This run uses the ASAP7 PDK with modified .lib files. The gates' delay, capacitance and power values were changed, so the results differ from those of the original ASAP7. The other PDK files (.lef, .gds, wire RC) are unchanged.

<file path="src/rtl/board_ram_arbiter.sv">
// board_ram_arbiter: sole owner of the 8x8 board state RAM ports.
// Shares the single write port between the board-clear sequencer and the
// move-commit writer, and the single read port between the judger and the
// LED scanner. Read returns are tagged per requester, and a write to the
// address being read in the same cycle is forwarded into the return data.
//
// Handshake: a requester holds *_req (and its address/data) as a level until
// it sees *_gnt high; the transfer happens at the clock edge ending that cycle.
// A granted read returns exactly one cycle later with *_rvalid high for one cycle.
module board_ram_arbiter #(
    parameter int DATA_BITS = 2,
    parameter int ADDR_BITS = 6,
    parameter logic [DATA_BITS-1:0] CLEAR_VALUE = '0
) (
    input  logic                 clk,
    input  logic                 rst_n,
    input  logic                 clear_start,
    output logic                 clear_busy,
    output logic                 clear_done,
    input  logic                 cm_req,
    input  logic [ADDR_BITS-1:0] cm_addr,
    input  logic [DATA_BITS-1:0] cm_data,
    output logic                 cm_gnt,
    input  logic                 jd_req,
    input  logic [ADDR_BITS-1:0] jd_addr,
    output logic                 jd_gnt,
    output logic [DATA_BITS-1:0] jd_rdata,
    output logic                 jd_rvalid,
    input  logic                 sc_req,
    input  logic [ADDR_BITS-1:0] sc_addr,
    output logic                 sc_gnt,
    output logic [DATA_BITS-1:0] sc_rdata,
    output logic                 sc_rvalid,
    output logic                 ram_we,
    output logic [ADDR_BITS-1:0] ram_wr_addr,
    output logic [DATA_BITS-1:0] ram_wr_data,
    output logic [ADDR_BITS-1:0] ram_rd_addr,
    input  logic [DATA_BITS-1:0] ram_rd_data,
    output logic [1:0]           dbg_state
);

    localparam logic [1:0] S_IDLE  = 2'd0;
    localparam logic [1:0] S_CLEAR = 2'd1;
    localparam logic [1:0] S_DONE  = 2'd2;

    localparam logic [ADDR_BITS:0] CNT_ONE = {{ADDR_BITS{1'b0}}, 1'b1};

    logic [1:0]           state_q, state_d;
    logic [ADDR_BITS:0]   cnt_q, cnt_d;
    logic [ADDR_BITS:0]   cnt_inc;
    logic                 pri_jd_q, pri_jd_d;
    logic                 rv_jd_q, rv_sc_q;
    logic                 hz_q, hz_d;
    logic [DATA_BITS-1:0] fwd_q;
    logic [DATA_BITS-1:0] jd_hold_q, jd_hold_d;
    logic [DATA_BITS-1:0] sc_hold_q, sc_hold_d;
    logic [DATA_BITS-1:0] ret_data;
    logic                 clearing;

    assign clearing   = (state_q == S_CLEAR);
    assign clear_busy = clearing;
    assign clear_done = (state_q == S_DONE);
    assign dbg_state  = state_q;
    assign cnt_inc    = cnt_q + CNT_ONE;

    // Clear sequencer: walk every cell once, then one S_DONE cycle.
    always_comb begin
        state_d = state_q;
        cnt_d   = cnt_q;
        case (state_q)
            S_IDLE: begin
                if (clear_start) begin
                    state_d = S_CLEAR;
                    cnt_d   = '0;
                end
            end
            S_CLEAR: begin
                // The extra counter bit sets once the last cell has been written.
                if (cnt_inc[ADDR_BITS]) begin
                    state_d = S_DONE;
                    cnt_d   = '0;
                end else begin
                    cnt_d = cnt_inc;
                end
            end
            S_DONE:  state_d = S_IDLE;
            default: state_d = S_IDLE;
        endcase
    end

    // Write port: the sequencer owns it while clearing, otherwise the committer.
    always_comb begin
        cm_gnt      = cm_req & ~clearing;
        ram_we      = clearing | cm_gnt;
        ram_wr_addr = clearing ? cnt_q[ADDR_BITS-1:0] : cm_addr;
        ram_wr_data = clearing ? CLEAR_VALUE : cm_data;
    end

    // Read port: round-robin between judger and scanner on contention.
    always_comb begin
        jd_gnt      = jd_req & (~sc_req | pri_jd_q);
        sc_gnt      = sc_req & ~jd_gnt;
        ram_rd_addr = jd_gnt ? jd_addr : sc_addr;
        // The requester just served loses priority; unchanged when nobody read.
        pri_jd_d    = (jd_gnt | sc_gnt) ? sc_gnt : pri_jd_q;
        // RAM is read-first, so a same-cycle write to the read address must be forwarded.
        hz_d        = (jd_gnt | sc_gnt) & ram_we & (ram_wr_addr == ram_rd_addr);
    end

    // Return data: forwarded write or RAM output; the idle port keeps its last value.
    always_comb begin
        ret_data  = hz_q ? fwd_q : ram_rd_data;
        jd_hold_d = rv_jd_q ? ret_data : jd_hold_q;
        sc_hold_d = rv_sc_q ? ret_data : sc_hold_q;
        jd_rdata  = jd_hold_d;
        sc_rdata  = sc_hold_d;
        jd_rvalid = rv_jd_q;
        sc_rvalid = rv_sc_q;
    end

    // State, pointer and return-path registers.
    always_ff @(posedge clk or negedge rst_n) begin
        if (!rst_n) begin
            state_q   <= S_IDLE;
            cnt_q     <= '0;
            pri_jd_q  <= 1'b1;
            rv_jd_q   <= 1'b0;
            rv_sc_q   <= 1'b0;
            hz_q      <= 1'b0;
            fwd_q     <= '0;
            jd_hold_q <= '0;
            sc_hold_q <= '0;
        end else begin
            state_q   <= state_d;
            cnt_q     <= cnt_d;
            pri_jd_q  <= pri_jd_d;
            rv_jd_q   <= jd_gnt;
            rv_sc_q   <= sc_gnt;
            hz_q      <= hz_d;
            fwd_q     <= ram_wr_data;
            jd_hold_q <= jd_hold_d;
            sc_hold_q <= sc_hold_d;
        end
    end

endmodule

</file>
<file path="config.mk">
export PLATFORM = asap7
export DESIGN_NAME = board_ram_arbiter
export DESIGN_NICKNAME = d
export VERILOG_FILES = /design/src/rtl/board_ram_arbiter.sv
export SDC_FILE = /design/constraint.sdc
export NUM_CORES = 1
export LEC_CHECK = 0
export BUFFER_PORTS_ARGS = -buffer_cell BUFx2_ASAP7_75t_R
export CORE_AREA = 3 3 9.4 9.6
export CORNER = WC
export DETAILED_ROUTE_END_ITERATION = 12
export DIE_AREA = 0 0 12.4 12.6
export MAX_ROUTING_LAYER = M5
export PLACE_DENSITY = 0.79
export SYNTH_ARGS = -nofsm -noshare
export SYNTH_HDL_FRONTEND = slang
export SYNTH_SLANG_ARGS = --single-unit
export WC_NLDM_LIB_FILES = /design/modified/asap7sc7p5t_AO_RVT_SS_nldm_211120.lib /design/modified/asap7sc7p5t_INVBUF_RVT_SS_nldm_220122.lib /design/modified/asap7sc7p5t_OA_RVT_SS_nldm_211120.lib /design/modified/asap7sc7p5t_SIMPLE_RVT_SS_nldm_211120.lib /design/modified/asap7sc7p5t_SEQ_RVT_SS_nldm_220123.lib
</file>
<file path="constraint.sdc">
# times in ps, capacitances in fF
create_clock -name clk -period 426 [get_ports clk]
set_input_delay 85.2 -clock clk [delete_from_list [all_inputs] [get_ports clk]]
set_output_delay 85.2 -clock clk [all_outputs]
set_load 1 [all_outputs]
</file>
<file path="asap7_excerpts/config.mk">
# From asap7/config.mk (excerpt)
# A value set with ?= is a default, which the design's own settings replace.
export DONT_USE_CELLS          = *x1p*_ASAP7* *xp*_ASAP7*
export DONT_USE_CELLS          += SDF* ICG*
export PLACE_DENSITY ?= 0.60
export MIN_ROUTING_LAYER       ?= M2
export MIN_CLK_ROUTING_LAYER   ?= M4
export MAX_ROUTING_LAYER       ?= M7
</file>
<file path="asap7_excerpts/tech.lef">
# From asap7/lef/asap7_tech_1x_201209.lef (excerpt)
LAYER M2
  TYPE ROUTING ;
  DIRECTION HORIZONTAL ;
  WIDTH 0.018 ;
  PITCH 0.045 0.036 ;
END M2
LAYER M3
  TYPE ROUTING ;
  DIRECTION VERTICAL ;
  PITCH 0.036 ;
  WIDTH 0.018 ;
END M3
LAYER M4
  TYPE ROUTING ;
  DIRECTION HORIZONTAL ;
  PITCH 0.048 ;
  WIDTH 0.024 ;
END M4
LAYER M5
  TYPE ROUTING ;
  DIRECTION VERTICAL ;
  PITCH 0.048 ;
  WIDTH 0.024 ;
END M5
LAYER M6
  TYPE ROUTING ;
  DIRECTION HORIZONTAL ;
  PITCH 0.064 ;
  WIDTH 0.032 ;
END M6
LAYER M7
  TYPE ROUTING ;
  DIRECTION VERTICAL ;
  PITCH 0.064 ;
  WIDTH 0.032 ;
  TYPE ROUTING ;
  DIRECTION VERTICAL ;
END M7
# From asap7/lef/asap7sc7p5t_28_R_1x_220121a.lef (excerpt)
SITE asap7sc7p5t
  CLASS CORE ;
  SIZE 0.054 BY 0.270 ;
END asap7sc7p5t
</file>
<file path="asap7_excerpts/setRC.tcl">
# From asap7/setRC.tcl (excerpt)
# Resistance in kohm and capacitance in fF, per um of wire. Final timing uses extracted values instead.
set_layer_rc -layer M2 -resistance 4.62311E-02 -capacitance 1.84542E-01
set_layer_rc -layer M3 -resistance 3.63251E-02 -capacitance 1.53955E-01
set_layer_rc -layer M4 -resistance 2.03083E-02 -capacitance 1.89434E-01
set_layer_rc -layer M5 -resistance 1.93005E-02 -capacitance 1.71593E-01
set_layer_rc -layer M6 -resistance 1.18619E-02 -capacitance 1.76146E-01
set_layer_rc -layer M7 -resistance 1.25311E-02 -capacitance 1.47030E-01
set_wire_rc -signal -resistance 3.23151E-02 -capacitance 1.73323E-01
set_wire_rc -clock -resistance 5.13971E-02 -capacitance 1.44549E-01
</file>
<file path="asap7_excerpts/modified/cells.lib">
/* modified .lib: these are not the original PDK's values */
/* Excerpt of the modified library that the flow read. It holds, for a selection of cell families,
   the type with the most instances after synthesis of the first run. It also covers part of the
   worst setup path after layout of the first run. Delay tables are given for some arcs of that
   path, cut to the rows and columns near its slews and loads. Where several tables fit an arc's
   edges, the slowest sets its delay; tables that set no delay on this path are left out. Further
   tables are examples, with their first few index points only. All files have the units and
   conditions of the first. Other cells, attributes and tables are omitted. */
/* /design/modified/asap7sc7p5t_AO_RVT_SS_nldm_211120.lib (modified) */
library (asap7sc7p5t_AO_RVT_SS_nldm_211120) {
  delay_model : table_lookup;
  capacitive_load_unit (1,ff);
  leakage_power_unit : "1pW";
  time_unit : "1ps";
  voltage_unit : "1V";
  input_threshold_pct_fall : 50;
  input_threshold_pct_rise : 50;
  nom_voltage : 0.63;
  output_threshold_pct_fall : 50;
  output_threshold_pct_rise : 50;
  slew_lower_threshold_pct_fall : 10;
  slew_lower_threshold_pct_rise : 10;
  slew_upper_threshold_pct_fall : 90;
  slew_upper_threshold_pct_rise : 90;
  lu_table_template (delay_template_7x7_x1) {
    variable_1 : input_net_transition;
    variable_2 : total_output_net_capacitance;
  }
  power_lut_template (power_template_7x7_x1) {
    variable_1 : input_transition_time;
    variable_2 : total_output_net_capacitance;
  }
  cell (AO21x1_ASAP7_75t_R) {
    area : 0.08748;
    leakage_power () {
      value : 2169.98;
    }
    pin (Y) {
      direction : output;
      function : "(A1 * A2) + (B)";
      timing () {
        related_pin : "B";
        timing_sense : positive_unate;
        timing_type : combinational;
        when : "(!A1 * A2)";
        cell_rise (delay_template_7x7_x1) {
          index_1 ("20, 40, 80");
          index_2 ("1.44, 2.88, 5.76");
          values ( \
            "44.8902, 59.0836, 86.8601", \
            "53.5048, 67.7145, 95.5738", \
            "65.5215, 79.7994, 107.815" \
          );
        }
      }
      internal_power () {
        related_pin : "B";
        when : "(!A1 * !A2)";
        rise_power (power_template_7x7_x1) {
          index_1 ("5, 10");
          index_2 ("0.72, 1.44");
          values ( \
            "0.118071, 0.121945", \
            "0.114651, 0.118674" \
          );
        }
      }
    }
    pin (A1) {
      direction : input;
      capacitance : 0.545376;
    }
    pin (A2) {
      direction : input;
      capacitance : 0.559947;
    }
    pin (B) {
      direction : input;
      capacitance : 0.560889;
    }
  }
}
/* /design/modified/asap7sc7p5t_INVBUF_RVT_SS_nldm_220122.lib (modified) */
library (asap7sc7p5t_INVBUF_RVT_SS_nldm_211120) {
  lu_table_template (delay_template_7x7_x1) {
    variable_1 : input_net_transition;
    variable_2 : total_output_net_capacitance;
  }
  cell (BUFx3_ASAP7_75t_R) {
    area : 0.08748;
    pin (Y) {
      direction : output;
      function : "A";
      timing () {
        related_pin : "A";
        timing_sense : positive_unate;
        timing_type : combinational;
        cell_rise (delay_template_7x7_x1) {
          index_1 ("40, 80, 160");
          index_2 ("1.44, 2.88");
          values ( \
            "48.4035, 53.8046", \
            "62.2771, 67.901", \
            "81.5516, 87.7399" \
          );
        }
      }
    }
    pin (A) {
      direction : input;
      capacitance : 0.646478;
    }
  }
  cell (BUFx6f_ASAP7_75t_R) {
    area : 0.1458;
    leakage_power () {
      value : 8656.3;
    }
    pin (Y) {
      direction : output;
      function : "A";
      timing () {
        related_pin : "A";
        timing_sense : positive_unate;
        timing_type : combinational;
        cell_rise (delay_template_7x7_x1) {
          index_1 ("20, 40, 80");
          index_2 ("2.88, 5.76");
          values ( \
            "37.3091, 42.6805", \
            "46.7314, 52.0686", \
            "60.0074, 65.6227" \
          );
        }
      }
    }
    pin (A) {
      direction : input;
      capacitance : 1.23116;
    }
  }
  cell (INVx1_ASAP7_75t_R) {
    area : 0.04374;
    leakage_power () {
      value : 1237.53;
    }
    pin (Y) {
      direction : output;
      function : "!A";
    }
    pin (A) {
      direction : input;
      capacitance : 0.497739;
    }
  }
  cell (INVx2_ASAP7_75t_R) {
    area : 0.05832;
    pin (Y) {
      direction : output;
      function : "!A";
      timing () {
        related_pin : "A";
        timing_sense : negative_unate;
        timing_type : combinational;
        cell_rise (delay_template_7x7_x1) {
          index_1 ("80, 160");
          index_2 ("1.44, 2.88, 5.76");
          values ( \
            "27.2563, 37.6389, 53.0315", \
            "35.6777, 49.8085, 71.231" \
          );
        }
      }
    }
    pin (A) {
      direction : input;
      capacitance : 0.95405;
    }
  }
}
/* /design/modified/asap7sc7p5t_OA_RVT_SS_nldm_211120.lib (modified) */
library (asap7sc7p5t_OA_RVT_SS_nldm_211120) {
  lu_table_template (delay_template_7x7_x1) {
    variable_1 : input_net_transition;
    variable_2 : total_output_net_capacitance;
  }
  cell (OAI21x1_ASAP7_75t_R) {
    area : 0.11664;
    leakage_power () {
      value : 2615.62;
    }
    pin (Y) {
      direction : output;
      function : "(!A1 * !A2) + (!B)";
      timing () {
        related_pin : "A1";
        timing_sense : negative_unate;
        timing_type : combinational;
        cell_rise (delay_template_7x7_x1) {
          index_1 ("5, 10");
          index_2 ("0.72, 1.44");
          values ( \
            "12.9964, 17.0179", \
            "14.2097, 18.2121" \
          );
        }
      }
    }
    pin (A1) {
      direction : input;
      capacitance : 1.16191;
    }
    pin (A2) {
      direction : input;
      capacitance : 0.988035;
    }
    pin (B) {
      direction : input;
      capacitance : 1.31934;
    }
  }
}
/* /design/modified/asap7sc7p5t_SIMPLE_RVT_SS_nldm_211120.lib (modified) */
library (asap7sc7p5t_SIMPLE_RVT_SS_nldm_211120) {
  lu_table_template (delay_template_7x7_x1) {
    variable_1 : input_net_transition;
    variable_2 : total_output_net_capacitance;
  }
  power_lut_template (power_template_7x7_x1) {
    variable_1 : input_transition_time;
    variable_2 : total_output_net_capacitance;
  }
  cell (AND2x2_ASAP7_75t_R) {
    area : 0.08748;
    leakage_power () {
      value : 5284.8;
    }
    pin (Y) {
      direction : output;
      function : "(A * B)";
    }
    pin (A) {
      direction : input;
      capacitance : 0.465396;
    }
    pin (B) {
      direction : input;
      capacitance : 0.510004;
    }
  }
  cell (AND3x1_ASAP7_75t_R) {
    area : 0.08748;
    pin (Y) {
      direction : output;
      function : "(A * B * C)";
      timing () {
        related_pin : "C";
        timing_sense : positive_unate;
        timing_type : combinational;
        cell_rise (delay_template_7x7_x1) {
          index_1 ("40, 80");
          index_2 ("0.72, 1.44, 2.88");
          values ( \
            "64.7371, 73.9889, 90.0367", \
            "74.3257, 83.8367, 100.315" \
          );
        }
      }
    }
    pin (A) {
      direction : input;
      capacitance : 0.570615;
    }
    pin (B) {
      direction : input;
      capacitance : 0.531578;
    }
    pin (C) {
      direction : input;
      capacitance : 0.530757;
    }
  }
  cell (NAND2x1_ASAP7_75t_R) {
    area : 0.08748;
    leakage_power () {
      value : 1988.8;
    }
    pin (Y) {
      direction : output;
      function : "(!A) + (!B)";
      timing () {
        related_pin : "A";
        timing_sense : negative_unate;
        timing_type : combinational;
        cell_rise (delay_template_7x7_x1) {
          index_1 ("5, 10, 20");
          index_2 ("0.72, 1.44");
          values ( \
            "17.3606, 22.8654", \
            "19.2676, 24.8196", \
            "23.3705, 28.8889" \
          );
        }
      }
      internal_power () {
        related_pin : "B";
        rise_power (power_template_7x7_x1) {
          index_1 ("5, 10, 20");
          index_2 ("0.72, 1.44");
          values ( \
            "0.164124, 0.169258", \
            "0.157384, 0.163811", \
            "0.152149, 0.155616" \
          );
        }
      }
    }
    pin (A) {
      direction : input;
      capacitance : 0.702923;
    }
    pin (B) {
      direction : input;
      capacitance : 0.702577;
    }
  }
  cell (NOR2x1_ASAP7_75t_R) {
    area : 0.08748;
    leakage_power () {
      value : 2718.59;
    }
    pin (Y) {
      direction : output;
      function : "(!A * !B)";
      timing () {
        related_pin : "A";
        timing_sense : negative_unate;
        timing_type : combinational;
        cell_rise (delay_template_7x7_x1) {
          index_1 ("5, 10, 20");
          index_2 ("0.72, 1.44, 2.88");
          values ( \
            "21.6143, 28.8219, 43.0799", \
            "24.144, 31.4052, 45.7217", \
            "28.5234, 35.8388, 50.2425" \
          );
        }
      }
    }
    pin (A) {
      direction : input;
      capacitance : 0.911999;
    }
    pin (B) {
      direction : input;
      capacitance : 0.926984;
    }
  }
  cell (OR3x1_ASAP7_75t_R) {
    area : 0.08748;
    leakage_power () {
      value : 2715.93;
    }
    pin (Y) {
      direction : output;
      function : "(A) + (B) + (C)";
      timing () {
        related_pin : "A";
        timing_sense : positive_unate;
        timing_type : combinational;
        cell_rise (delay_template_7x7_x1) {
          index_1 ("5, 10, 20");
          index_2 ("0.72, 1.44, 2.88");
          values ( \
            "28.1062, 35.2264, 48.8704", \
            "30.6542, 37.8095, 51.5177", \
            "35.7355, 42.8529, 56.4053" \
          );
        }
      }
    }
    pin (A) {
      direction : input;
      capacitance : 0.417376;
    }
    pin (B) {
      direction : input;
      capacitance : 0.388286;
    }
    pin (C) {
      direction : input;
      capacitance : 0.388682;
    }
  }
  cell (TIEHIx1_ASAP7_75t_R) {
    area : 0.04374;
    leakage_power () {
      value : 1.54607;
    }
    pin (H) {
      direction : output;
      function : "1";
    }
  }
  cell (XNOR2x2_ASAP7_75t_R) {
    area : 0.16038;
    leakage_power () {
      value : 8101.5;
    }
    pin (Y) {
      direction : output;
      function : "(A * B) + (!A * !B)";
      timing () {
        related_pin : "A";
        timing_sense : positive_unate;
        timing_type : combinational;
        when : "B";
        cell_rise (delay_template_7x7_x1) {
          index_1 ("5, 10");
          index_2 ("1.44, 2.88, 5.76");
          values ( \
            "48.3389, 57.2598, 72.6737", \
            "50.3449, 59.2691, 74.6844" \
          );
        }
      }
    }
    pin (A) {
      direction : input;
      capacitance : 0.920235;
    }
    pin (B) {
      direction : input;
      capacitance : 0.875967;
    }
  }
}
/* /design/modified/asap7sc7p5t_SEQ_RVT_SS_nldm_220123.lib (modified) */
library (asap7sc7p5t_SEQ_RVT_SS_nldm_220123) {
  lu_table_template (delay_template_7x7) {
    variable_1 : input_net_transition;
    variable_2 : total_output_net_capacitance;
  }
  power_lut_template (passive_power_template_7x1) {
    variable_1 : input_transition_time;
  }
  cell (DFFASRHQNx1_ASAP7_75t_R) {
    area : 0.37908;
    leakage_power () {
      value : 4845.31;
    }
    pin (QN) {
      direction : output;
      function : "IQN";
      timing () {
        related_pin : "CLK";
        timing_sense : non_unate;
        timing_type : rising_edge;
        cell_fall (delay_template_7x7) {
          index_1 ("40, 80, 160, 320");
          index_2 ("2.88, 5.76, 11.52");
          values ( \
            "105.876, 124.559, 154.331", \
            "115.934, 134.636, 164.413", \
            "130.185, 148.89, 178.685", \
            "150.347, 169.042, 198.82" \
          );
        }
      }
    }
    pin (CLK) {
      direction : input;
      capacitance : 0.512099;
      internal_power () {
        when : "(!D * !RESETN * !SETN * !QN)";
        rise_power (passive_power_template_7x1) {
          index_1 ("5, 10");
          values ( \
            "0.180428, 0.179092" \
          );
        }
      }
    }
    pin (D) {
      direction : input;
      capacitance : 0.622817;
    }
    pin (RESETN) {
      direction : input;
      capacitance : 0.830749;
    }
    pin (SETN) {
      direction : input;
      capacitance : 1.21116;
    }
    ff (IQN,IQNN) {
      clear : "!SETN";
      clocked_on : "CLK";
      next_state : "!D";
      preset : "!RESETN";
    }
  }
}
</file>
The following results are with the modified .lib, not the original.
Yosys cells after proc, flatten, opt, wreduce, memory -nomap -nowiden
Cells that the tools add are included.

Register bits: 19. Input port bits: 28. Output and inout port bits: 28. Word-level logic and storage cells: 42.

Add/sub/neg operators: 1. Equal/unequal tests: 5. Muxes and demuxes: 12. Bitwise gates (word level): 11. Reductions and logical operators: 4.

Operators with widths (count): two-way mux 6 bit (3); case mux 7 bit (2 select lines) (1); two-way mux 2 bit (6); adder 7 x 1 -> 7 bit, second input constant (1); two-way mux 7 bit (1); equality test 6 bit (1); bitwise AND 1 bit (5); != test 2 bit, second input constant (2); case mux 2 bit (2 select lines) (1); AND reduction 2 bit (2); NOT 1 bit (3); OR 1 bit (3); equality test 2 x 1 -> 1 bit, second input constant (1); equality test 2 bit, second input constant (1); logical NOT 2 bit (1); nonzero test 2 bit (1).

Longest topological paths before layout
Gate-level depths: netlist of the first run.

Depth after elaboration: 8. Mapped depth: 6. Mapped depth without buffers: 6.

Worst setup path after synthesis of the first run
No wires, ideal clock.

Path type: register to register. Start point: reg state_q[1] (netlist: dbg_state[1]). End point: reg hz_q. Setup time: 35.8 ps. Arrival: 445.0 ps. Required time: 390.2 ps. Slack: -54.8 ps. Cell stages (with the launch flop): 7. Path buffers: 1. Period minus slack after synthesis: 480.8 ps. Cell sequence: DFFASRHQNx1 INVx2 BUFx6f OR3x1 AND4x1 OA222x2 AND5x2.

Longest elaborated chain between the ends: 6. Elaborated cells on any way between the ends: 8. Classes of those cells: eq/ne (2); mux (1); bitwise (5).

RTL lines: start: declaration (RTL line 48) `logic [1:0] state_q, state_d;`; start signal: assignment (RTL line 134) `state_q <= state_d;`; equality test 2 x 1 -> 1 bit (*) (RTL line 60) `assign clearing = (state_q == S_CLEAR);`; NOT 1 bit (RTL line 93) `cm_gnt = cm_req & ~clearing;`; bitwise AND 1 bit (RTL line 93); OR 1 bit (RTL line 94) `ram_we = clearing | cm_gnt;`; bitwise AND 1 bit (RTL line 107) `hz_d = (jd_gnt | sc_gnt) & ram_we & (ram_wr_addr == ram_rd_addr);`; bitwise AND 1 bit (*) (RTL line 107); net hz_d (RTL line 53) `logic hz_q, hz_d;`; end signal: assignment (RTL line 139) `hz_q <= hz_d;`; end: declaration (RTL line 53).

The timed path passes the listed nets; every way through them passes the cells marked *. A chain may end at the register's enable or synchronous reset.

Worst setup path in the final report of the first run
Start point: reg state_q[0] (netlist: dbg_state[0]). End point: out ram_wr_addr[3].

Longest elaborated chain between the ends: 2.

RTL lines: equality test 2 x 1 -> 1 bit (RTL line 60); two-way mux 6 bit (RTL line 95) `ram_wr_addr = clearing ? cnt_q[ADDR_BITS-1:0] : cm_addr;`; end: declaration (RTL line 35) `output logic [ADDR_BITS-1:0] ram_wr_addr,`.

No other way between the ends.

Cells and area after synthesis of the first run, for the excerpt's cell types
Instances and area: DFFASRHQNx1 (count 18, total area 6.823 µm²); INVx1 (count 16, total area 0.700 µm²); NAND2x1 (count 13, total area 1.137 µm²); AO21x1 (count 12, total area 1.050 µm²); OR3x1 (count 11, total area 0.962 µm²); OAI21x1 (count 8, total area 0.933 µm²); AND2x2 (count 7, total area 0.612 µm²); AND3x1 (count 5, total area 0.437 µm²); BUFx6f (count 4, total area 0.583 µm²); NOR2x1 (count 4, total area 0.350 µm²); XNOR2x2 (count 3, total area 0.481 µm²); INVx2 (count 3, total area 0.175 µm²); TIEHIx1 (count 1, total area 0.044 µm²); other types (12) (count 25, total area 3.266 µm²); total (count 130, total area 17.554 µm²).

Cell delays on the worst setup path of the routed design of the first run
Loads are pin plus wire capacitance. Wire resistance can move a delay away from a plain table lookup.

Path type: register to output. Clock arrival at the launching flip-flop: 103.4 ps.

Arcs: DFFASRHQNx1 (arc CLK to QN, edge in and out rise to fall, wire delay to the input 0.0 ps, input slew 80.6 ps, output load 5.84 fF, arc delay 134.7 ps); INVx2 (arc A to Y, edge in and out fall to rise, wire delay to the input 0.7 ps, input slew 81.9 ps, output load 2.18 fF, arc delay 32.8 ps); AND3x1 (arc C to Y, edge in and out rise to rise, wire delay to the input 0.2 ps, input slew 40.6 ps, output load 0.70 fF, arc delay 64.6 ps); AO21x1 (arc B to Y, edge in and out rise to rise, wire delay to the input 0.1 ps, input slew 33.0 ps, output load 1.91 fF, arc delay 55.0 ps); BUFx3 (arc A to Y, edge in and out rise to rise, wire delay to the input 0.3 ps, input slew 52.8 ps, output load 1.24 fF, arc delay 52.1 ps); BUFx6f (arc A to Y, edge in and out rise to rise, wire delay to the input 0.0 ps, input slew 20.2 ps, output load 1.37 fF, arc delay 34.5 ps).

Arrival: 478.6 ps. Required time: 340.8 ps. Slack: -137.8 ps.

The following results are with the modified .lib, not the original.
==> results.sh, run 1 <==
export IMPL_synth_area_leaders="DFFASRHQNx1 39%, NAND2x1 6.5%, AO21x1 6.0%"
export IMPL_num_antenna_cells=0
export IMPL_coreArea_sq_um=39.57
export IMPL_status="finished, violations left"
export IMPL_floorplan_die_height_um=12.60
export IMPL_power_density_mw_per_mm2=7183
export IMPL_final_period_utilization_pct=132.3
export IMPL_dr_wl_m3_um=296
export IMPL_hold_buffers=0
export IMPL_first_global_vias=1593
export IMPL_wl_m4_um=76
export IMPL_drt_first_iter_violations=21
export IMPL_synthAdderAreaFrac_pct=0
export IMPL_final_util_pct=73.14
export IMPL_finalMaxSlewViolations=0
export IMPL_final_setup_viol_count=31
export IMPL_grt_total_usage_pct=5.420
export IMPL_cts_root_buf="BUFx2"
export IMPL_worstSetupPathType="reg2out"
export IMPL_synth_top_area_share_pct=38.87
export IMPL_yosysMostFrequentCell="DFFASRHQNx1"
export IMPL_synth_seq_area_share_pct=38.87
export IMPL_syn_inst=130
export IMPL_start_util_pct=44.36
export IMPL_path_clk_slew_ps=81
export IMPL_firstDrtPassIters=2
export IMPL_drive_above_1_share_pct=57.59
export IMPL_synth_xor_xnor_area_share_pct=3.654
export IMPL_synth_area_leader_cell="DFFASRHQNx1"
export IMPL_num_rows=23
export IMPL_area_growth_syn_to_layout_pct=64.87
export IMPL_slowest_delay_ps=135
export IMPL_cp_data_required_time_ps=341
export IMPL_numPortBuffers=55
export IMPL_synth_common_cells="18 x DFFASRHQNx1, 16 x INVx1, 13 x NAND2x1, 12 x AO21x1, 11 x OR3x1"
export IMPL_synth_compound_area_share_pct=21.01
export IMPL_vias=1714
export IMPL_rsz0062_at_grt="true"
export IMPL_cp_end_kind="output port"
export IMPL_syn_cell_area_sq_um=17.55
export IMPL_slew_headroom_pct=38.62
export IMPL_syn_mean_instance_area_sq_um=0.1350
export IMPL_grt_pass1_wl_um=821
export IMPL_finalCriticalPeriod_ps=563.8
export IMPL_skew_ps=10.86
export IMPL_final_nets=286
export IMPL_die_area_sq_um=156.2
export IMPL_cp_cell_sequence="INVx2 -> AND3x1 -> AO21x1 -> BUFx3 -> BUFx6f"
export IMPL_critPathBufInv=3
export IMPL_dpl_hpwl_um=451.1
export IMPL_reg2reg_setup_slack_ps=-100
export IMPL_crit_slowest_cell="DFFASRHQNx1"
export IMPL_worst_slack_ps=-137.8
export IMPL_clock_sinks=18
export IMPL_finalHoldViolations=0
export IMPL_worstReg2RegEnd="hz_q$_DFF_PN0_"
export IMPL_routed_top_layer="M5"
export IMPL_vdd_drop_max_v=0.003019
export IMPL_path_delay_family="flip-flops"
export IMPL_critical_path_arrival_ps=479
export IMPL_hold_class="in2async"
export IMPL_wire_per_inst_um=1.914
export IMPL_cts_buffers=3
export IMPL_h_tree_depth=1
export IMPL_clk_path_buf_depth=2
export IMPL_cp_max_fo=8
export IMPL_fmax_mhz=1774
export IMPL_r2r_start="dbg_state[0]$_DFFE_PN0P_"
export IMPL_p_leak_nw=562.1
export IMPL_reg2regPathDepth=6
export IMPL_grt_overflow=0
export IMPL_synth_simple_area_share_pct=27.91
export IMPL_drt_vias_per_instance=5.657
export IMPL_globalplace_congestion=0.5451
export IMPL_power_total_mw=0.2079
export IMPL_start_kind="flip-flop"
export IMPL_die_x_um=12.40
export IMPL_synthFlopType="DFFASRHQNx1"
export IMPL_grt_max_degree=19
export IMPL_drcViolationCount=0
export IMPL_clk_latency_ps=104
export IMPL_cts_tree="done"
export IMPL_synth_comb_area_leader="simple AND/OR/NAND/NOR gates"
export IMPL_finalWirelength_um=580
export IMPL_worstMarginPinSlew_ps=196.4
export IMPL_io_pins=56
export IMPL_ant_nets=0
export IMPL_synthArstFlopShare_pct=100.0
export IMPL_cap_violations=0
export IMPL_m2Wirelength_um=173
export IMPL_synth_cell_types=25
export IMPL_yosysWarnings=1
export IMPL_violations="setup timing"
export IMPL_synth_seq_cells=18
[layout make-up]
cell class	instances	area (sq um)
fill	200	10.63
tie	18	0.7873
timing repair buffer	109	9.113
multi-input combinational	89	9.608
sequential	18	6.823
inverter	19	0.9331
tap	46	1.341
clock buffer	4	0.3353
[kinds of logic (layout without fill, tap and decap cells)]
kind of cell / after synthesis / in the layout
buffers and inverters: 23 / 132
AO/OA/AOI/OAI: 34 / 34
other: 1 / 18
flip-flops: 18 / 18
AND/OR/NAND/NOR: 50 / 51
XOR/XNOR: 4 / 4
[layer usage]
layer  global-route usage, %  vias up
M6                         -        0
M1                         -      673
M5                     1.849        0
M7                         -        -
M4                     2.189       36
M3                     8.919      115
M2                     7.243      890
[layout by cell type (no fill, tap or decap)]
| cell | instances |
|---|---|
| BUFx4f | 1 |
| OR3x1 | 11 |
| AO21x2 | 2 |
| INVx2 | 3 |
| OA211x2 | 2 |
| AND4x1 | 3 |
| BUFx6f | 11 |
| TIEHIx1 | 18 |
| AO21x1 | 12 |
| INVx1 | 14 |
| OR2x2 | 2 |
| NAND3x1 | 3 |
| DFFASRHQNx1 | 18 |
| INVx3 | 2 |
| AOI22x1 | 3 |
| NAND2x2 | 5 |
| OA222x2 | 1 |
| OAI21x1 | 8 |
| BUFx2 | 76 |
| XNOR2x2 | 3 |
| OA22x2 | 1 |
| OA21x2 | 5 |
| AND2x4 | 1 |
| AND2x2 | 6 |
| AND5x2 | 1 |
| AND3x1 | 5 |
| XOR2x2 | 1 |
| NAND2x1 | 10 |
| NOR2x1 | 4 |
| BUFx3 | 25 |
[how the worst max path moves through the flow]
stage / start / to / slack (ps) / depth (start not counted)
final: dbg_state[0]$_DFFE_PN0P_ / ram_wr_addr[3] / -138 / 5
after global routing: dbg_state[0]$_DFFE_PN0P_ / ram_wr_addr[3] / -150 / 5
after CTS: dbg_state[0]$_DFFE_PN0P_ / ram_wr_addr[3] / -137 / 5
after detailed placement: sc_req / hz_q$_DFF_PN0_ / -70 / 6
after global placement: sc_req / hz_q$_DFF_PN0_ / -63 / 6
after floorplan: dbg_state[0]$_DFFE_PN0P_ / hz_q$_DFF_PN0_ / -44 / 6
[registers in the layout (all words and copies together), names as in the netlist]
name       cells
cnt_q          6
dbg_state      2
pri_jd_q       1
sc_rvalid      1
jd_hold_q      2
hz_q           1
fwd_q          2
sc_hold_q      2
jd_rvalid      1
[worst register-to-register path, stage delays in order (launching register included)]
cell and delay (ps):
DFFASRHQNx1 130, INVx2 32, AND3x1 51, AO21x1 64
BUFx2 56, XNOR2x2 70, AND5x2 95
[power by group]
part | switching, mW | leakage [nW] | total, mW | internal [mW]
sequential | 0.00835 | 50.3 | 0.0475 | 0.0391
combinational | 0.0541 | 505 | 0.138 | 0.0838
clock | 0.0138 | 7.21 | 0.0220 | 0.00818
[repair_timing]
action / in CTS / in global routing
setup buffers: 17 / 10
resized for setup: 26 / 26
cloned: 1 / 0
pin swaps: 13 / 11
endpoints found under the setup margin: 27 / 31
[stage by stage]
| step | setup slack [ps] | cell area [sq um] | setup TNS [ps] | std cells | hold WS [ps] |
|---|---|---|---|---|---|
| floorplan | -44.12 | 18.30 | -69.13 | 147 | 46.21 |
| global placement | -63.03 | 25.31 | -223.7 | 273 | 70.70 |
| detailed placement | -70.18 | 25.31 | -264.5 | 273 | 72.45 |
| CTS | -136.7 | 27.63 | -2655 | 294 | 19.88 |
| global route | -150.5 | 28.94 | -3159 | 303 | 18.57 |
| finish | -137.8 | 28.94 | -2711 | 303 | 17.23 |
(Power assumes the default switching activity.)
==> run 2: changes to the inputs <==
--- a/config.mk
+++ b/config.mk
@@ -11,7 +11,8 @@
 export DETAILED_ROUTE_END_ITERATION = 12
 export DIE_AREA = 0 0 12.4 12.6
 export MAX_ROUTING_LAYER = M5
-export PLACE_DENSITY = 0.79
+export PLACE_DENSITY = 0.76
+export SETUP_SLACK_MARGIN = 2.0
 export SYNTH_ARGS = -nofsm -noshare
 export SYNTH_HDL_FRONTEND = slang
 export SYNTH_SLANG_ARGS = --single-unit
The following results are with the modified .lib, not the original.
==> run 2 against run 1 <==
Net effect: the flow still finishes with violations (setup timing); cell area grew 5.7%; fmax grew 0.28%; power grew 9.3%; global-route usage grew 0.36 points; hold slack gained 0.71 ps; core utilization grew 4.2 points; register-to-register slack gained 8 ps; via count grew 1.8%; sequential power is essentially flat; routed wire length grew 1.9%; clock-buffer cell count is the same; critical endpoint is now ram_rd_addr[2]; largest power group unchanged; highest routed layer unchanged.
==> results.sh, run 2 (synthesis results as in run 1) <==
export IMPL_firstDrtPassIters=4
export IMPL_clock_sinks=18
export IMPL_wire_per_inst_um=1.919
export IMPL_p_sw_share_pct=35.78
export IMPL_grt_overflow=0
export IMPL_drt_first_iter_violations=40
export IMPL_worstMarginPinSlew_ps=199.9
export IMPL_area_growth_syn_to_layout_pct=74.26
export IMPL_vdd_drop_max_v=0.003811
export IMPL_drive_above_1_share_pct=58.02
export IMPL_largest_register="cnt_q"
export IMPL_seqCellArea_sq_um=6.823
export IMPL_grt_max_degree=19
export IMPL_skew_ps=11.23
export IMPL_die_area_sq_um=156.2
export IMPL_clkPwrFrac_pct=9.8
export IMPL_die_x_um=12.40
export IMPL_final_period_utilization_pct=132.0
export IMPL_fmax_mhz=1779
export IMPL_cp_max_fo=8
export IMPL_finalCriticalPeriod_ps=562.2
export IMPL_power_density_mw_per_mm2=7427
export IMPL_largest_reg_flops=6
export IMPL_coreArea_sq_um=39.57
export IMPL_cp_data_required_time_ps=341
export IMPL_path_clk_slew_ps=78
export IMPL_start_util_pct=44.36
export IMPL_finalWirelength_um=591
export IMPL_io_pins=56
export IMPL_drt_vias_per_instance=5.662
export IMPL_fillCellCount=174
export IMPL_p_seq_share_pct=20.8
export IMPL_holdWs_ps=17.94
export IMPL_finalMaxSlewViolations=0
export IMPL_cp_end_kind="output port"
export IMPL_internal_power_mw=0.1452
export IMPL_num_rows=23
export IMPL_p_switching_mw=0.08128
export IMPL_ant_nets=0
export IMPL_floorplan_die_height_um=12.60
export IMPL_status="finished, violations left"
export IMPL_final_nets=291
export IMPL_drcViolationCount=0
export IMPL_num_antenna_cells=0
export IMPL_numPortBuffers=55
export IMPL_slew_headroom_pct=37.52
export IMPL_slowest_delay_ps=110
export IMPL_cts_buffers=3
export IMPL_crit_slowest_cell="DFFASRHQNx1"
export IMPL_clk_latency_ps=106
export IMPL_critical_path_arrival_ps=477
export IMPL_first_global_vias=1752
export IMPL_multi_input_area_sq_um=9.637
export IMPL_p_leak_nw=686.3
export IMPL_final_util_pct=77.30
export IMPL_violations="setup timing"
export IMPL_final_setup_viol_count=31
export IMPL_start_kind="flip-flop"
export IMPL_clk_path_buf_depth=2
export IMPL_grt_total_usage_pct=5.778
export IMPL_mostFrequentLayoutCells="60 x BUFx2, 30 x BUFx3, 26 x BUFx6f"
export IMPL_grt_pass1_wl_um=887
export IMPL_rsz0062_at_grt="true"
export IMPL_final_common_cell="BUFx2"
export IMPL_globalplace_congestion=0.5506
export IMPL_worst_slack_ps=-136.2
export IMPL_cp_cell_sequence="NAND2x2 -> BUFx6f -> NAND3x1 -> BUFx3 -> NAND2x1 -> BUFx3"
export IMPL_cpMostUsedCell="BUFx3"
export IMPL_finalHoldViolations=0
export IMPL_vias=1744
export IMPL_cap_violations=0
export IMPL_p_comb_share_pct=69.4
export IMPL_cts_root_buf="BUFx2"
export IMPL_worstSetupPathType="reg2out"
export IMPL_hold_class="in2async"
export IMPL_dpl_hpwl_um=484.5
export IMPL_cts_tree="done"
export IMPL_h_tree_depth=1
run 2: cell count changes in the layout (fill, tap and decap cells not counted), sizes merged:
cell	delta
INV	+1
NAND2	-1
BUF	+5
run 2: path summary, 6_finish.rpt:
kind                                     startpoint                      to  slack, ps  depth (start not counted)
max in group asynchronous                     rst_n    pri_jd_q$_DFFE_PN1P_        318                          1
min in group clk                        clear_start    cnt_q[5]$_DFFE_PN0P_         62                          4
max                            pri_jd_q$_DFFE_PN1P_          ram_rd_addr[2]       -136                          6
min reg2reg                  jd_hold_q[0]$_DFF_PN0_  jd_hold_q[0]$_DFF_PN0_         89                          2
max reg2reg                dbg_state[0]$_DFFE_PN0P_          hz_q$_DFF_PN0_        -92                          7
min                                           rst_n  jd_hold_q[1]$_DFF_PN0_         18                          1
run 2: worst max-delay path: cells and delay by family, from the launching register on:
family        cells  cell delay [ps]
simple gates      3              105
flops             1              110
buf+inv           3              157
run 2: power groups by stage:
stage | registers, mW | logic [mW] | clock network, mW
2_1_floorplan | 0.0475 | 0.0802 | 0
3_3_place_gp | 0.0476 | 0.117 | 0
3_5_place_dp | 0.0478 | 0.119 | 0
4_1_cts | 0.0469 | 0.150 | 0.0220
5_1_grt | 0.0477 | 0.165 | 0.0234
6_report | 0.0473 | 0.158 | 0.0223
run 2: final cells by class:
class / count / share of cell area [%]
multi-input combinational: 88 / 31.51
inverter: 19 / 3.003
timing repair inverter: 1 / 0.1907
tie: 18 / 2.574
tap: 46 / 4.385
timing repair buffer: 114 / 34.94
sequential: 18 / 22.31
clock buffer: 4 / 1.096
run 2: routing by layer:
| metal | up-vias | part of all wire (%) | GRT usage (%) | wire length (um) |
|---|---|---|---|---|
| M4 | 25 | 18 | 3.837 | 108 |
| M5 | 0 | 5.1 | 1.874 | 30 |
| M6 | 0 | 0 | - | 0 |
| M1 | 682 | - | - | - |
| M2 | 911 | 29 | 7.533 | 174 |
| M7 | - | 0 | - | 0 |
| M3 | 126 | 47 | 8.635 | 277 |
run 2: what timing repair did:
item | in CTS | in global routing
hold buffers | 0 | 0
cloned | 1 | 0
setup buffers | 19 | 5
setup endpoints to repair | 29 | 32
pin swaps | 17 | 9
gates resized for setup | 76 | 19
run 2: metrics by stage:
stage,TNS (ps),cell area (sq um),setup slack [ps],power [mW],cells
after CTS,-2707,29.87,-134.2,0.2193,305
after global routing,-3313,30.59,-156.9,0.2363,308
after floorplan,-69.13,18.30,-44.12,0.1277,147
after detailed placement,-387.4,25.85,-73.95,0.1672,281
final,-2904,30.59,-136.2,0.2272,308
after global placement,-303.7,25.85,-59.89,0.1649,281
==> run 3: changes to the inputs <==
--- a/config.mk
+++ b/config.mk
@@ -11,7 +11,8 @@
 export DETAILED_ROUTE_END_ITERATION = 12
 export DIE_AREA = 0 0 12.4 12.6
 export MAX_ROUTING_LAYER = M5
-export PLACE_DENSITY = 0.76
+export PLACE_DENSITY = 0.84
+export REMOVE_ABC_BUFFERS = 1
 export SETUP_SLACK_MARGIN = 2.0
 export SYNTH_ARGS = -nofsm -noshare
 export SYNTH_HDL_FRONTEND = slang
The following results are with the modified .lib, not the original.
==> run 3 against run 2 <==
Net effect: the run still ends with setup timing unresolved; clock skew down 1.4 ps; cell area about the same; routed wire length down 0.51%; critical endpoint is now ram_rd_addr[4]; sequential share of layout area about the same; largest power group unchanged.
==> results.sh, run 3 (synthesis results as in run 1) <==
export IMPL_grt_overflow=0
export IMPL_fin_cells=300
export IMPL_drt_vias_per_instance=5.760
export IMPL_firstDrtPassIters=4
export IMPL_final_period_utilization_pct=129.9
export IMPL_slew_headroom_pct=37.08
export IMPL_grt_max_degree=19
export IMPL_largest_reg_flops=6
export IMPL_cp_max_fo=5
export IMPL_numPortBuffers=55
export IMPL_dpl_hpwl_um=463.3
export IMPL_final_setup_viol_count=30
export IMPL_first_global_vias=1685
export IMPL_io_pins=56
export IMPL_worstMarginPinSlew_ps=201.4
export IMPL_seqCellArea_sq_um=6.823
export IMPL_start_util_pct=44.36
export IMPL_cp_end_kind="output port"
export IMPL_floorplan_die_height_um=12.60
export IMPL_num_rows=23
export IMPL_slowest_delay_ps=118
export IMPL_rsz0062_at_grt="true"
export IMPL_clk_latency_ps=103
export IMPL_cap_violations=0
export IMPL_wire_per_inst_um=1.960
export IMPL_h_tree_depth=1
export IMPL_reg2reg_setup_slack_ps=-97
export IMPL_crit_slowest_cell="DFFASRHQNx1"
export IMPL_finalWirelength_um=588
export IMPL_grt_pass1_wl_um=873
export IMPL_drive_above_1_share_pct=58.66
export IMPL_cp_data_required_time_ps=341
export IMPL_ant_nets=0
export IMPL_critical_path_arrival_ps=468
export IMPL_drt_first_iter_violations=30
export IMPL_globalplace_congestion=0.5685
export IMPL_power_density_mw_per_mm2=7178
export IMPL_cp_cell_sequence="NAND2x2 -> BUFx3 -> NAND3x2 -> BUFx3 -> NAND2x1 -> BUFx3"
export IMPL_drcViolationCount=0
export IMPL_critPathBufInv=3
export IMPL_status="finished, violations left"
export IMPL_violations="setup timing"
export IMPL_finalHoldViolations=0
export IMPL_clk_path_buf_depth=2
export IMPL_die_area_sq_um=156.2
export IMPL_vdd_drop_max_v=0.003248
export IMPL_p_leak_nw=676.0
export IMPL_mostFrequentLayoutCells="55 x BUFx2, 27 x BUFx3, 26 x BUFx6f"
export IMPL_hold_class="in2async"
export IMPL_fin_setup_tns_ps=-2523
export IMPL_multi_input_area_sq_um=10.22
export IMPL_coreArea_sq_um=39.57
export IMPL_finalCriticalPeriod_ps=553.3
export IMPL_start_kind="flip-flop"
export IMPL_num_antenna_cells=0
export IMPL_grt_total_usage_pct=5.719
export IMPL_die_x_um=12.40
export IMPL_fillCellCount=188
export IMPL_fmax_mhz=1807
export IMPL_cpMostUsedCell="BUFx3"
export IMPL_path_clk_slew_ps=80
export IMPL_place_inst=272
export IMPL_largest_register="cnt_q"
export IMPL_skew_ps=9.870
export IMPL_cts_tree="done"
export IMPL_worstSetupPathType="reg2out"
export IMPL_finalMaxSlewViolations=0
export IMPL_worst_slack_ps=-127.3
export IMPL_area_growth_syn_to_layout_pct=74.09
export IMPL_final_common_cell="BUFx2"
export IMPL_cts_root_buf="BUFx2"
export IMPL_cts_buffers=3
export IMPL_final_nets=283
export IMPL_path_delay_family="buffers and inverters"
export IMPL_vias=1728
export IMPL_clock_sinks=18
==> run 3: cell types whose count changed in the layout (fill, tap and decap cells not counted), sizes merged <==
cell,previous run,this run
BUF,118,110
INV,20,19
NAND2,14,15
==> run 3: metrics by stage <==
stage	setup slack, ps	utilization (%)	cell area, sq um	total power, mW	hold WS, ps
floorplan	-57.14	-	17.71	0.1236	46.21
global placement	-62.72	63.82	25.25	0.1598	70.90
detailed placement	-76.84	63.82	25.25	0.1612	72.17
CTS	-127.4	74.43	29.45	0.2117	20.79
global route	-146.2	77.23	30.56	0.2286	22.29
finish	-127.3	77.23	30.56	0.2194	19.66
==> run 3: path summary, 6_finish.rpt <==
path,endpoint,from,cells past startpoint
max in group asynchronous,pri_jd_q$_DFFE_PN1P_,rst_n,1
setup / recovery,ram_rd_addr[4],pri_jd_q$_DFFE_PN1P_,6
min in group clk,dbg_state[0]$_DFFE_PN0P_,clear_start,3
hold reg to reg,sc_hold_q[1]$_DFF_PN0_,sc_hold_q[1]$_DFF_PN0_,2
hold / removal,jd_rvalid$_DFF_PN0_,rst_n,1
setup reg to reg,hz_q$_DFF_PN0_,dbg_state[0]$_DFFE_PN0P_,7
==> run 3: cell type report <==
class	count	share of cell area [%]
Tap cell	46	4.389
Multi-Input combinational cell	89	33.44
Sequential cell	18	22.33
Inverter	19	3.244
Clock buffer	4	1.097
Timing Repair Buffer	106	32.92
Tie cell	18	2.576
==> run 3: where the power goes <==
| group | internal (mW) | switching (mW) | leakage, nW |
|---|---|---|---|
| Clock | 0.00818 | 0.0137 | 7.21 |
| Combinational | 0.0907 | 0.0586 | 618 |
| Sequential | 0.0391 | 0.00838 | 50.3 |
==> run 3: layer usage <==
metal | wire [um] | global-route usage, %
M7 | 0 | -
M6 | 0 | -
M5 | 31 | 1.646
M4 | 110 | 3.889
M3 | 261 | 8.370
M2 | 185 | 7.770
==> run 3: what timing repair did <==
action / CTS / global route
cloned: 1 / 0
pin swaps: 19 / 16
hold buffers: 0 / 0
gates resized for setup: 77 / 19
setup buffers: 18 / 7
endpoints found under the setup margin: 30 / 32
hold endpoints to repair: 0 / 0
